--- config.mk ---
export PLATFORM = ihp-sg13g2
export DESIGN_NAME = cam_lookup_ctrl
export DESIGN_NICKNAME = d
export VERILOG_FILES = /design/src/rtl/cam_lookup_ctrl.sv
export SDC_FILE = /design/constraint.sdc
export NUM_CORES = 1
export LEC_CHECK = 0
export BUFFER_PORTS_ARGS = -buffer_cell sg13g2_buf_2
export CAP_MARGIN = 0
export CORE_MARGIN = 25
export CORE_UTILIZATION = 35
export CTS_CLUSTER_DIAMETER = 120
export DETAILED_ROUTE_END_ITERATION = 7
export GPL_TIMING_DRIVEN = 0
export PLACE_DENSITY_LB_ADDON = 0.3
export SYNTH_ARGS = -nofsm -noshare
export SYNTH_HDL_FRONTEND = slang
export SYNTH_SLANG_ARGS = --single-unit
--- constraint.sdc ---
create_clock -name clk -period 1.2 [get_ports clk]
set_clock_uncertainty 0.2 [all_clocks]
set_input_delay 0.18 -clock clk [delete_from_list [all_inputs] [get_ports clk]]
set_output_delay 0.18 -clock clk [all_outputs]
set_load 0.01 [all_outputs]
--- src/rtl/cam_lookup_ctrl.sv ---
`default_nettype none
// ============================================================================
// Module   : cam_lookup_ctrl
// Purpose  : CAM initiator. Searches a key and returns the hit index. On a miss
//            it allocates round-robin, writes the key, reads it back, and
//            returns the new index.
// Revision : 1.0  initial release
// ============================================================================
module cam_lookup_ctrl #(
  parameter int ARRAY_WIDTH_LOG2 = 5,
  parameter int ARRAY_SIZE_LOG2  = 5
) (
  input  logic                              clk,
  input  logic                              reset,
  input  logic                              req_valid_i,
  output logic                              req_ready_o,
  input  logic [(2**ARRAY_WIDTH_LOG2)-1:0]  req_key_i,
  output logic                              resp_valid_o,
  input  logic                              resp_ready_i,
  output logic [ARRAY_SIZE_LOG2-1:0]        resp_index_o,
  output logic                              resp_hit_o,
  output logic                              resp_evict_o,
  output logic                              resp_error_o,
  output logic [ARRAY_SIZE_LOG2:0]          occupancy_o,
  output logic                              cam_write_o,
  output logic [ARRAY_SIZE_LOG2-1:0]        cam_write_index_o,
  output logic [(2**ARRAY_WIDTH_LOG2)-1:0]  cam_write_data_o,
  output logic                              cam_read_o,
  output logic [ARRAY_SIZE_LOG2-1:0]        cam_read_index_o,
  output logic                              cam_search_o,
  output logic [(2**ARRAY_WIDTH_LOG2)-1:0]  cam_search_data_o,
  input  logic                              cam_read_valid_i,
  input  logic [(2**ARRAY_WIDTH_LOG2)-1:0]  cam_read_value_i,
  input  logic                              cam_search_valid_i,
  input  logic [ARRAY_SIZE_LOG2-1:0]        cam_search_index_i
);

  localparam int c_key_w = 2**ARRAY_WIDTH_LOG2;
  localparam logic [ARRAY_SIZE_LOG2:0] c_full = (ARRAY_SIZE_LOG2+1)'(1) << ARRAY_SIZE_LOG2;

  typedef enum logic [2:0] {
    S_IDLE   = 3'd0,
    S_SEARCH = 3'd1,
    S_WRITE  = 3'd2,
    S_VERIFY = 3'd3,
    S_RESP   = 3'd4
  } state_t;

  state_t                     r_state;
  logic [c_key_w-1:0]         r_key;
  logic [ARRAY_SIZE_LOG2-1:0] r_idx;
  logic [ARRAY_SIZE_LOG2-1:0] r_alloc;
  logic [ARRAY_SIZE_LOG2:0]   r_occ;

  // Index and data buses follow the holding registers; only the enables are state-decoded.
  assign resp_index_o      = r_idx;
  assign occupancy_o       = r_occ;
  assign cam_write_index_o = r_idx;
  assign cam_write_data_o  = r_key;
  assign cam_read_index_o  = r_idx;
  assign cam_search_data_o = r_key;

  always_ff @(posedge clk or negedge reset) begin
    if (!reset) begin
      r_state      <= S_IDLE;
      r_key        <= '0;
      r_idx        <= '0;
      r_alloc      <= '0;
      r_occ        <= '0;
      req_ready_o  <= 1'b1;
      resp_valid_o <= 1'b0;
      resp_hit_o   <= 1'b0;
      resp_evict_o <= 1'b0;
      resp_error_o <= 1'b0;
      cam_write_o  <= 1'b0;
      cam_read_o   <= 1'b0;
      cam_search_o <= 1'b0;
    end else begin
      case (r_state)
        S_IDLE: begin
          if (req_valid_i) begin
            r_key        <= req_key_i;
            req_ready_o  <= 1'b0;
            cam_search_o <= 1'b1;
            r_state      <= S_SEARCH;
          end
        end
        S_SEARCH: begin
          cam_search_o <= 1'b0;
          resp_error_o <= 1'b0;
          if (cam_search_valid_i) begin
            r_idx        <= cam_search_index_i;
            resp_hit_o   <= 1'b1;
            resp_evict_o <= 1'b0;
            resp_valid_o <= 1'b1;
            r_state      <= S_RESP;
          end else begin
            r_idx        <= r_alloc;
            resp_hit_o   <= 1'b0;
            resp_evict_o <= (r_occ == c_full);
            cam_write_o  <= 1'b1;
            r_state      <= S_WRITE;
          end
        end
        S_WRITE: begin
          cam_write_o <= 1'b0;
          cam_read_o  <= 1'b1;
          r_alloc     <= r_alloc + 1'b1;
          if (r_occ != c_full) begin
            r_occ <= r_occ + 1'b1;
          end
          r_state <= S_VERIFY;
        end
        S_VERIFY: begin
          cam_read_o   <= 1'b0;
          resp_hit_o   <= 1'b0;
          resp_error_o <= !(cam_read_valid_i && (cam_read_value_i == r_key));
          resp_valid_o <= 1'b1;
          r_state      <= S_RESP;
        end
        S_RESP: begin
          if (resp_ready_i) begin
            resp_valid_o <= 1'b0;
            req_ready_o  <= 1'b1;
            r_state      <= S_IDLE;
          end
        end
        default: begin
          resp_valid_o <= 1'b0;
          req_ready_o  <= 1'b1;
          cam_write_o  <= 1'b0;
          cam_read_o   <= 1'b0;
          cam_search_o <= 1'b0;
          r_state      <= S_IDLE;
        end
      endcase
    end
  end

endmodule
`default_nettype wire

Word-level counts from Yosys, hierarchy flattened:

Cells that the tools add are included.

* output and inout bits: 93
* logic and storage cells: 66
* bits in latches: 0
* memories kept: 0
* register bits after elaboration: 59
* ROM bits: 0
* bits of input ports: 75
* RAM bits: 0

* shifts and indexed selects: 0
* $add $sub $neg: 2
* multiply operators: 0
* reduce and logical (&&, ||, !) cells: 16
* $lt $le $gt $ge: 0
* muxes and demuxes: 20
* bitwise logic cells: 4
* div/mod/pow operators: 0
* eq/ne operators: 11

Operators by type and width (count)
* equality test 32 bit: 1
* one-hot mux 3 bit (5 select lines): 1
* OR reduction 3 bit: 4
* one-hot mux 1 bit (2 select lines): 5
* AND reduction 2 bit: 5
* 2-to-1 mux 3 bit: 3
* 2-to-1 mux 1 bit: 8
* inequality test 2 bit (second input constant): 4
* adder 6 x 1 -> 6 bit (second input constant): 1
* equality test 3 x 2 -> 1 bit (second input constant): 2
* equality test 6 bit (second input constant): 1
* inequality test 6 bit (second input constant): 1
* AND reduction 3 bit: 2
* adder 5 x 1 -> 5 bit (second input constant): 1
* 2-to-1 mux 5 bit: 1
* NOT 1 bit: 4
* one-hot mux 1 bit (4 select lines): 1
* equality test 3 x 1 -> 1 bit (second input constant): 1
* equality test 3 bit (second input constant): 1
* zero test 3 bit: 1
* one-hot mux 1 bit (3 select lines): 1
* nonzero test 2 bit: 1
* OR reduction 2 bit: 1
* logical AND 1 bit: 1
* zero test 1 bit: 1

Logic depth before layout (Yosys ltp):

Gate-level depths: netlist of the first run.

* word-level depth: 4
* gate-level depth with buffers: 6
* depth with buffers taken out: 5

Worst setup path before layout of the first run:

Ideal clock, no wire load.

* path type: reg2reg
* start point: register r_state[2]
* end point: register r_occ[5], in the netlist occupancy_o[5]
* setup time: 0.123 ns
* path buffers: 1
* cell stages (with the launch flop): 7
* period minus slack after synthesis: 1.190 ns
* arrival time: 0.867 ns
* data required time: 0.877 ns
* slack: 0.010 ns
* cell sequence: dfrbpq_1 nor2_2 and2_1 buf_8 and4_1 nand3_1 xnor2_1

* longest elaborated chain between the ends: 2

RTL lines
* start, declared: RTL line 49 `state_t r_state;`
* start signal, assigned: RTL line 65 `r_state <= S_IDLE;`
* start signal, assigned: RTL line 85 `r_state <= S_SEARCH;`
* start signal, assigned: RTL line 96 `r_state <= S_RESP;`
* equality test 3 x 2 -> 1 bit: RTL line 79 `case (r_state)`
* AND reduction 2 bit (no line)
* end signal, assigned: RTL line 110 `r_occ <= r_occ + 1'b1;`
* end, declared: RTL line 53 `logic [ARRAY_SIZE_LOG2:0] r_occ;`

No other way between the ends.
A chain may end at the register's enable or synchronous reset.

Worst setup path in the final report of the first run:

* start point: register r_key[4], in the netlist cam_search_data_o[4]
* end point: register resp_error_o

* longest elaborated chain between the ends: 4

RTL lines
* start, declared: RTL line 50 `logic [c_key_w-1:0] r_key;`
* start signal, assigned: RTL line 82 `r_key <= req_key_i;`
* equality test 32 bit: RTL line 117 `resp_error_o <= !(cam_read_valid_i && (cam_read_value_i == r_key));`
* logical AND 1 bit: RTL line 117
* zero test 1 bit: RTL line 117
* one-hot mux 1 bit (2 select lines): RTL line 79
* end signal, assigned: RTL line 117
* end, declared: RTL line 23 `output logic resp_error_o,`

No other way between the ends.

==> metrics, run 1 <==
Critical Path AT=1.27 ns; GRT overflow=0; clock root buffer=buf_4; crit share post-route=106.5%; Ports=roughly 170; outcome=complete, but fails checks; Avg Synthesized Cell Area=19.70 sq um; routed length on Metal4=around 120 um; Worst Path Max Fanout=2; Gate Count Post-Synth=265; design area=between 8000 and 9000 sq um; crit path from=cam_search_data_o[4]; CTS tree=built; number of antenna violations at the first check in global routing=0; Synth Cell Area=5220 sq um; Routed Antenna Nets=0; most common cell after layout, fill and taps aside=buf_2; max cap viols=0; number of CTS-inserted buffers=17; fmax=782.7 MHz; number of global-route vias before repair=2871; Worst-Margin Slew=0.2416 ns; Well-Tap Cells=0; Cell variety after synth=24; yosys warns=1; Post-Syn Nets=340; capturing point of the worst reg2reg path=resp_error_o; clock tree buffer depth=2; TritonCTS Sinks=59; Cells after DPL=~450; P&R area growth vs syn=58.64%; final hold violations=0; share of layout cells above drive strength 1=a little over two fifths; Crit. End Element=register; setup slack at placement=-0.2928 ns; clock-pin slew on the worst setup and hold paths=0.03 ns; DIE WIDTH=172.1 um; reg2reg path depth=5; Net count, final=roughly 600; Pleak=0.4448 uW; PortBufs=approximately 170; sequential-to-total area share from yosys stat=55.37%; Seq cells post-synth=59; Layout Cells excl Fill=530; vias per cell=5.026; hold depth=4; worst ir drop on vdd=14.56 mV; Post-Route WL=15.55 mm; failing checks=max-fanout violations, negative setup slack; Clock Latency Late Sink=0.33 ns; PwrDens=1213 nW/um^2; min Tclk post-route=1.278 ns; unrepaired setup endpoints after global routing=true; max-fanout violation count=1; Placer Congestion=between 0.5 and 0.6; Crit Path Category=reg -> reg; H-tree depth=4; drc violations=0; final setup TNS=-0.09118 ns; Row Count=31; Crit path required time=1.20 ns; final setup margin=-0.07765 ns; DP Wirelength=approximately 12 mm; first-pass GRT wire length=between 20 and 25 mm; largest net degree at the start of global routing=17; max_slew headroom=90.36%; commonest cells after routing, fill and taps aside=buf_2 (176), buf_1 (67), dfrbpq_1 (43), dlygate4sd3_1 (43), mux2_1 (33); average wire per standard cell=29.35 um; Global Route Usage Sum=7.022%; hold endpoint=resp_error_o; hold_sp=cam_read_value_i[9]; vias=roughly 2700; R2R Path Start=cam_search_data_o[4]; Detailed Route Iter0 Violations=112; core area=14230 sq um; Chip Height=172.1 um; Placed Area=slightly below 7000 sq um; Setup-failing EPs final=3; # diodes=0; Metal3 WL=6.175 mm; worst hold path type=in -> reg; initial core utilization=between 30% and 40%; hold slack=between 0.005 and 0.006 ns; reg2reg setup slack=-0.08 ns; Startpoint Class=register; drt first pass iters=4; Metal2 Routed Length=around 9.3 mm; final slew viol count=0; area of the die=29630 sq um
-- worst max-delay path by stage --
stage                                 end  cells past startpoint
global route                 resp_error_o                      5
global placement             resp_error_o                      6
detailed placement  cam_search_data_o[10]                      6
finish                       resp_error_o                      5
floorplan                  occupancy_o[5]                      6
CTS                          resp_error_o                      5
-- routing by layer --
metal,up-vias,GRT usage (%),share of wire [%]
Metal1,1434,-,-
Metal2,1214,18.86,60
Metal3,16,10.21,40
Metal4,0,0,0.78
Metal5,-,0,0
-- logic make-up after synthesis --
kind of cell	Yosys count	share of synthesized area, %
buf+inv	54	7.786
mux	33	11.47
simple gates	53	9.246
compound gates	24	4.448
flops	59	55.37
xor+xnor	42	11.68
-- worst max-delay path: stages (launching register included) --
cell	delay [ns]
dfrbpq_2	0.19
xor2_1	0.10
nor4_2	0.19
nand4_1	0.20
nor4_2	0.18
a221oi_1	0.10
-- report_power, final --
part | internal (uW) | total [uW] | switching, uW
Sequential | 4000 | 4590 | 588
Clock | 1010 | 1580 | 561
Combinational | 2190 | 3880 | 1690
Total | 7200 | 10000 | 2840
-- cell usage after synthesis, drive strengths merged --
cell	count	area [sq um]
a21o	2	25.40
and4	2	29.03
nand3	4	36.29
o21ai	10	90.72
nand4	4	43.55
mux2	33	598.8
nor2	10	76.20
nand3b	2	25.40
dfrbpq	59	2890
nor3	3	27.22
nand2	12	87.09
a221oi	1	14.52
xor2	25	362.9
and2	6	54.43
buf	49	379.2
a22oi	1	10.85
xnor2	17	246.8
nor4	7	76.20
inv	5	27.22
nor2b	3	27.22
a21oi	10	90.72
-- metrics by stage --
step / total power, uW / util [%]
floorplan: 6311 / -
detailed placement: 8060 / 48.04
finish: 10040 / 58.19
CTS: 9928 / 57.11
global route: 10630 / 58.19
global placement: 7951 / 47.33
-- sequential cells by signal, summed over array words and instances, names as in the netlist, 3 cells and up --
name               flops
cam_search_data_o     32
occupancy_o            6
cam_read_index_o       5
r_alloc                5
r_state                3
-- what timing repair did --
item | CTS | global route
pin swaps | 9 | 12
gates resized for setup | 23 | 21
hold endpoints to repair | 44 | 0
hold buffers | 43 | 0
setup buffers | 9 | 11
endpoints found under the setup margin | 38 | 26
-- layout make-up --
type	count	area (sq um)
sequential	59	2919
timing repair buffer	244	2546
inverter	5	29.03
clock buffer	17	391.9
multi-input combinational	152	1996
fill	742	5949
buffer	48	372.0
clock inverter	5	27.22
Note: power is estimated with default switching activity, not from simulation.
==> run 2, diff against run 1 <==
--- a/config.mk
+++ b/config.mk
@@ -13,6 +13,7 @@
 export DETAILED_ROUTE_END_ITERATION = 7
 export GPL_TIMING_DRIVEN = 0
 export PLACE_DENSITY_LB_ADDON = 0.3
+export REMOVE_ABC_BUFFERS = 1
 export SYNTH_ARGS = -nofsm -noshare
 export SYNTH_HDL_FRONTEND = slang
 export SYNTH_SLANG_ARGS = --single-unit
==> constraint.sdc (replaced) <==
create_clock -name clk -period 1.63 [get_ports clk]
set_clock_uncertainty 0.2 [all_clocks]
set_input_delay 0.2445 -clock clk [delete_from_list [all_inputs] [get_ports clk]]
set_output_delay 0.2445 -clock clk [all_outputs]
set_load 0.01 [all_outputs]
==> run 2 against run 1 <==
  * The run ends with max-fanout violations unresolved
  * Die area did not move
  * Setup slack better by 0.23 ns
  * Final cell count decreased by 13%
  * Utilization is 5.1 points lower
==> metrics, run 2 (synthesis results as in run 1) <==
Setup-failing EPs final=0; vias=~2400; min Tclk post-route=1.479 ns; reg2reg path depth=6; power share of the clock group=between 10% and 20%; PwrDens=908.2 nW/um^2; Post-Route WL=about 14 mm; area of the die=about 30000 sq um; crit share post-route=90.72%; Global Route Usage Sum=6.422%; share of layout cells above drive strength 1=40.39%; sequential power share=slightly below 50%; Worst Path Max Fanout=8; DP Wirelength=roughly 11 mm; Metal3 WL=6.889 mm; Internal=approximately 5000 uW; CTS tree=built; GRT overflow=0; drt first pass iters=4; Crit-path slowest cell=buf_1; final hold violations=0; first-pass GRT wire length=20.17 mm; hold depth=3; Detailed Route Iter0 Violations=between 100 and 150; core area=14230 sq um; most common cell after layout, fill and taps aside=buf_2; hold slack=0.02815 ns; Well-Tap Cells=0; Switch Pwr=1934 uW; Crit. End Element=register; commonest cells after routing, fill and taps aside=buf_2 (169), dfrbpq_1 (59), dlygate4sd3_1 (39), mux2_1 (33), xor2_1 (25); reg2reg setup slack=roughly 0.15 ns; Pleak=0.4793 uW; routed length on Metal4=32 um; Row Count=31; worst ir drop on vdd=8.940 mV; final setup TNS=0 ns; Net count, final=535; clock-pin slew on the worst setup and hold paths=0.03 ns; TritonCTS Sinks=59; clock tree buffer depth=2; worst hold path type=in -> reg; Critical Path AT=approximately 1.5 ns; Clock Latency Late Sink=0.32 ns; Crit Path Category=reg -> reg; setup slack at placement=between 0.008 and 0.009 ns; Crit path required time=1.64 ns; outcome=complete, but fails checks; Combinational Power Share=approximately a third; average wire per standard cell=30.99 um; final slew viol count=0; number of global-route vias before repair=2737; # diodes=0; Worst path max stage delay=0.20 ns; failing checks=max-fanout violations; Placer Congestion=about 0.60; Startpoint Class=register; PortBufs=about 170; post-CTS setup buffer count=0; vias per cell=5.156; number of CTS-inserted buffers=17; fmax=slightly below 700 MHz; DIE WIDTH=172.1 um; max_slew headroom=90.18%; largest net degree at the start of global routing=17; Net Sw Frac=28.20%; Ports=168; drc violations=0; initial core utilization=between 30 and 40%; Worst-Margin Slew=0.2463 ns; Metal2 Routed Length=7.411 mm; unrepaired setup endpoints after global routing=false; Worst path most repeated cell=buf_1; clock root buffer=buf_4; number of antenna violations at the first check in global routing=0; P&R area growth vs syn=44.70%; max reg flops=32; Routed Antenna Nets=0; H-tree depth=4; final setup margin=~0.15 ns; CP cell instances=buf_1 -> buf_1 -> nand3b_1 -> buf_1 -> buf_1 -> mux2_1; max-fanout violation count=1; max cap viols=0; Chip Height=around 170 um
==> run 2: per-stage QoR <==
| stage | utilization, % | area, sq um | cells | power, uW |
|---|---|---|---|---|
| 6_report | 53.08 | 7553 | 463 | 6860 |
| 3_5_place_dp | 45.63 | 6494 | 402 | 5685 |
| 5_1_grt | 53.08 | 7553 | 463 | 7241 |
| 4_1_cts | 53.05 | 7550 | 463 | 6915 |
| 2_1_floorplan | - | 4841 | 216 | 4461 |
| 3_3_place_gp | 44.66 | 6356 | 383 | 5676 |
==> run 2: final cells by class <==
type,count,area [sq um]
Timing Repair Buffer,225,2293
Sequential cell,59,2890
Fill cell,780,6677
Multi-Input combinational cell,152,1923
Inverter,5,27.22
Clock inverter,5,27.22
Clock buffer,17,391.9
==> run 2: repair_timing <==
| item | in CTS | in global routing |
|---|---|---|
| resized for setup | 0 | 2 |
| hold endpoints to repair | 41 | 0 |
| endpoints found under the setup margin | 0 | 16 |
| hold buffers | 39 | 0 |
==> run 2: metal layers <==
metal   up-vias  track usage, %  share of wire (%)
Metal5        -               0               0.12
Metal4        2               0               0.22
Metal3       16           11.26                 48
Metal2     1071           14.78                 52
Metal1     1298               -                  -
==> run 2: critical path, delay by kind of cell, from the launching register on <==
kind | cells | cell delay [ns]
buffers and inverters | 4 | 0.68
muxes | 1 | 0.19
DFF | 1 | 0.17
and+or+nand+nor | 1 | 0.12
==> run 2: path summary, 6_finish.rpt <==
| kind | end | from |
|---|---|---|
| max | cam_search_data_o[13] | r_state[1] |
| min | resp_evict_o | cam_search_valid_i |
| max reg2reg | cam_search_data_o[13] | r_state[1] |
| min reg2reg | r_alloc[4] | r_alloc[4] |
| max in group asynchronous | cam_search_data_o[22] | reset |
| min in group asynchronous | cam_search_o | reset |
==> run 2: power groups by stage <==
stage               combinational [uW]  sequential [uW]  clock [uW]
finish                            2340             3360        1160
detailed placement                2320             3370           0
CTS                               2370             3360        1180
global route                      2550             3440        1250
global placement                  2310             3370           0
floorplan                          926             3530           0
==> run 3, diff against run 2 <==
--- a/config.mk
+++ b/config.mk
@@ -9,6 +9,7 @@
 export CAP_MARGIN = 0
 export CORE_MARGIN = 25
 export CORE_UTILIZATION = 35
+export CTS_BUF_LIST = sg13g2_buf_16
 export CTS_CLUSTER_DIAMETER = 120
 export DETAILED_ROUTE_END_ITERATION = 7
 export GPL_TIMING_DRIVEN = 0
==> run 3 against run 2 <==
  * The run still ends with max-fanout violations unresolved
  * First-iteration DRC count is 62% lower
  * Sequential share of layout area is 1.4 points higher
  * Routed wire length is 6.4% lower
  * Clock power is 76% higher
  * Via count is 8.0% lower
  * Critical path depth stayed put
  * Register-to-register slack hardly changed
  * Critical path type unchanged
  * Largest power group unchanged
==> metrics, run 3 (synthesis results as in run 1) <==
sequential power share=43.8%; Critical Path AT=1.36 ns; routed length on Metal4=around 34 um; outcome=complete, but fails checks; PwrDens=1049 nW/um^2; number of global-route vias before repair=2573; most common cell after layout, fill and taps aside=buf_2; Crit. End Element=register; fmax=677.8 MHz; Worst-Margin Slew=0.2437 ns; clock tree buffer depth=2; Combinational Power Share=between 20% and 30%; number of antenna violations at the first check in global routing=0; Worst Path Max Fanout=8; Pleak=0.4877 uW; Net Sw Frac=26.26%; max-fanout violation count=1; final setup TNS=0 ns; Well-Tap Cells=0; Crit path required time=between 1.5 and 2 ns; DP Wirelength=11.41 mm; final hold violations=0; worst hold path type=in -> reg; power share of the clock group=26.7%; Chip Height=172.1 um; CTS tree=built; Net count, final=496; number of CTS-inserted buffers=17; drt first pass iters=4; Setup-failing EPs final=0; unrepaired setup endpoints after global routing=false; H-tree depth=4; max cap viols=0; P&R area growth vs syn=39.76%; fillcell total=820; Switch Pwr=2010 uW; worst ir drop on vdd=between 15 and 20 mV; Crit Path Category=reg -> reg; initial core utilization=36.68%; core area=14230 sq um; Internal=5644 uW; max_slew headroom=90.28%; Post-Route WL=13.43 mm; DIE WIDTH=between 150 and 200 um; Top Metal Used=Metal4; PortBufs=167; first-pass GRT wire length=18.75 mm; total power=7654 uW; TritonCTS Sinks=59; commonest cells after routing, fill and taps aside=buf_2 (169), dfrbpq_1 (59), mux2_1 (33), xor2_1 (25); vias per cell=5.177; vias=2195; Routed Antenna Nets=0; Placer Congestion=0.5980; # diodes=0; Metal2 Routed Length=6.540 mm; failing checks=max-fanout violations; clock-pin slew on the worst setup and hold paths=0.02 ns; Global Route Usage Sum=6.007%; Clock Latency Late Sink=about 0.21 ns; max reg flops=32; drc violations=0; min Tclk post-route=1.475 ns; Startpoint Class=register; share of layout cells above drive strength 1=44.10%; hold slack=0.02740 ns; largest net degree at the start of global routing=17; crit share post-route=90.51%; GRT overflow=0; area of the die=29630 sq um; Ports=approximately 170; Detailed Route Iter0 Violations=39; Row Count=31; average wire per standard cell=31.67 um; clock root buffer=buf_16; post-CTS setup buffer count=0; final slew viol count=0; Metal3 WL=6.854 mm
[run 3: what timing repair did]
action	CTS	global route
endpoints found under the hold margin	0	0
endpoints found under the setup margin	0	16
hold buffers	0	0
resized for setup	0	2
[run 3: cell type report]
type                            instances  area, sq um  area share, %
Sequential cell                        59         2890          39.62
Multi-Input combinational cell        152         1923          26.36
Timing Repair Buffer                  186         1657          22.71
Clock buffer                           17        771.1          10.57
Clock inverter                          5        27.22         0.3730
Inverter                                5        27.22         0.3730
[run 3: worst max-delay path, cell delays in order, from the launching register on]
cell and delay [ns]:
dfrbpq_1 0.16, buf_1 0.12, buf_1 0.18, nand3b_1 0.13
buf_1 0.18, buf_2 0.20, mux2_1 0.18
[run 3: worst paths after layout]
kind	start	end	slack (ns)	cells after the start
max reg2reg	r_state[1]	cam_search_data_o[21]	0.15	6
min reg2reg	r_alloc[3]	r_alloc[3]	0.09	1
min in group asynchronous	reset	cam_search_o	0.28	2
max in group asynchronous	reset	cam_search_data_o[7]	0.66	3
min	req_valid_i	r_state[0]	0.03	3
max	r_state[1]	cam_search_data_o[21]	0.15	6
[run 3: stage by stage]
stage	std cells	setup slack [ns]	cell area [sq um]	utilization (%)
2_1_floorplan	216	-0.3522	4841	-
3_3_place_gp	383	-0.9206	6356	44.66
3_5_place_dp	402	0.008512	6494	45.63
4_1_cts	424	0.03944	7292	51.24
5_1_grt	424	0.01690	7296	51.27
6_report	424	0.1546	7296	51.27
[run 3: layer usage]
| layer | GRT usage, % | vias up |
|---|---|---|
| Metal4 | 0 | 0 |
| Metal1 | - | 1220 |
| Metal3 | 11.31 | 8 |
| Metal2 | 12.83 | 967 |
| Metal5 | 0 | - |
[run 3: power by group through the flow]
| stage | Combinational [uW] | Clock [uW] | Sequential [uW] |
|---|---|---|---|
| after floorplan | 926 | 0 | 3530 |
| after CTS | 2310 | 2070 | 3370 |
| after detailed placement | 2320 | 0 | 3370 |
| final | 2260 | 2040 | 3350 |
| after global placement | 2310 | 0 | 3370 |
| after global routing | 2460 | 2130 | 3440 |
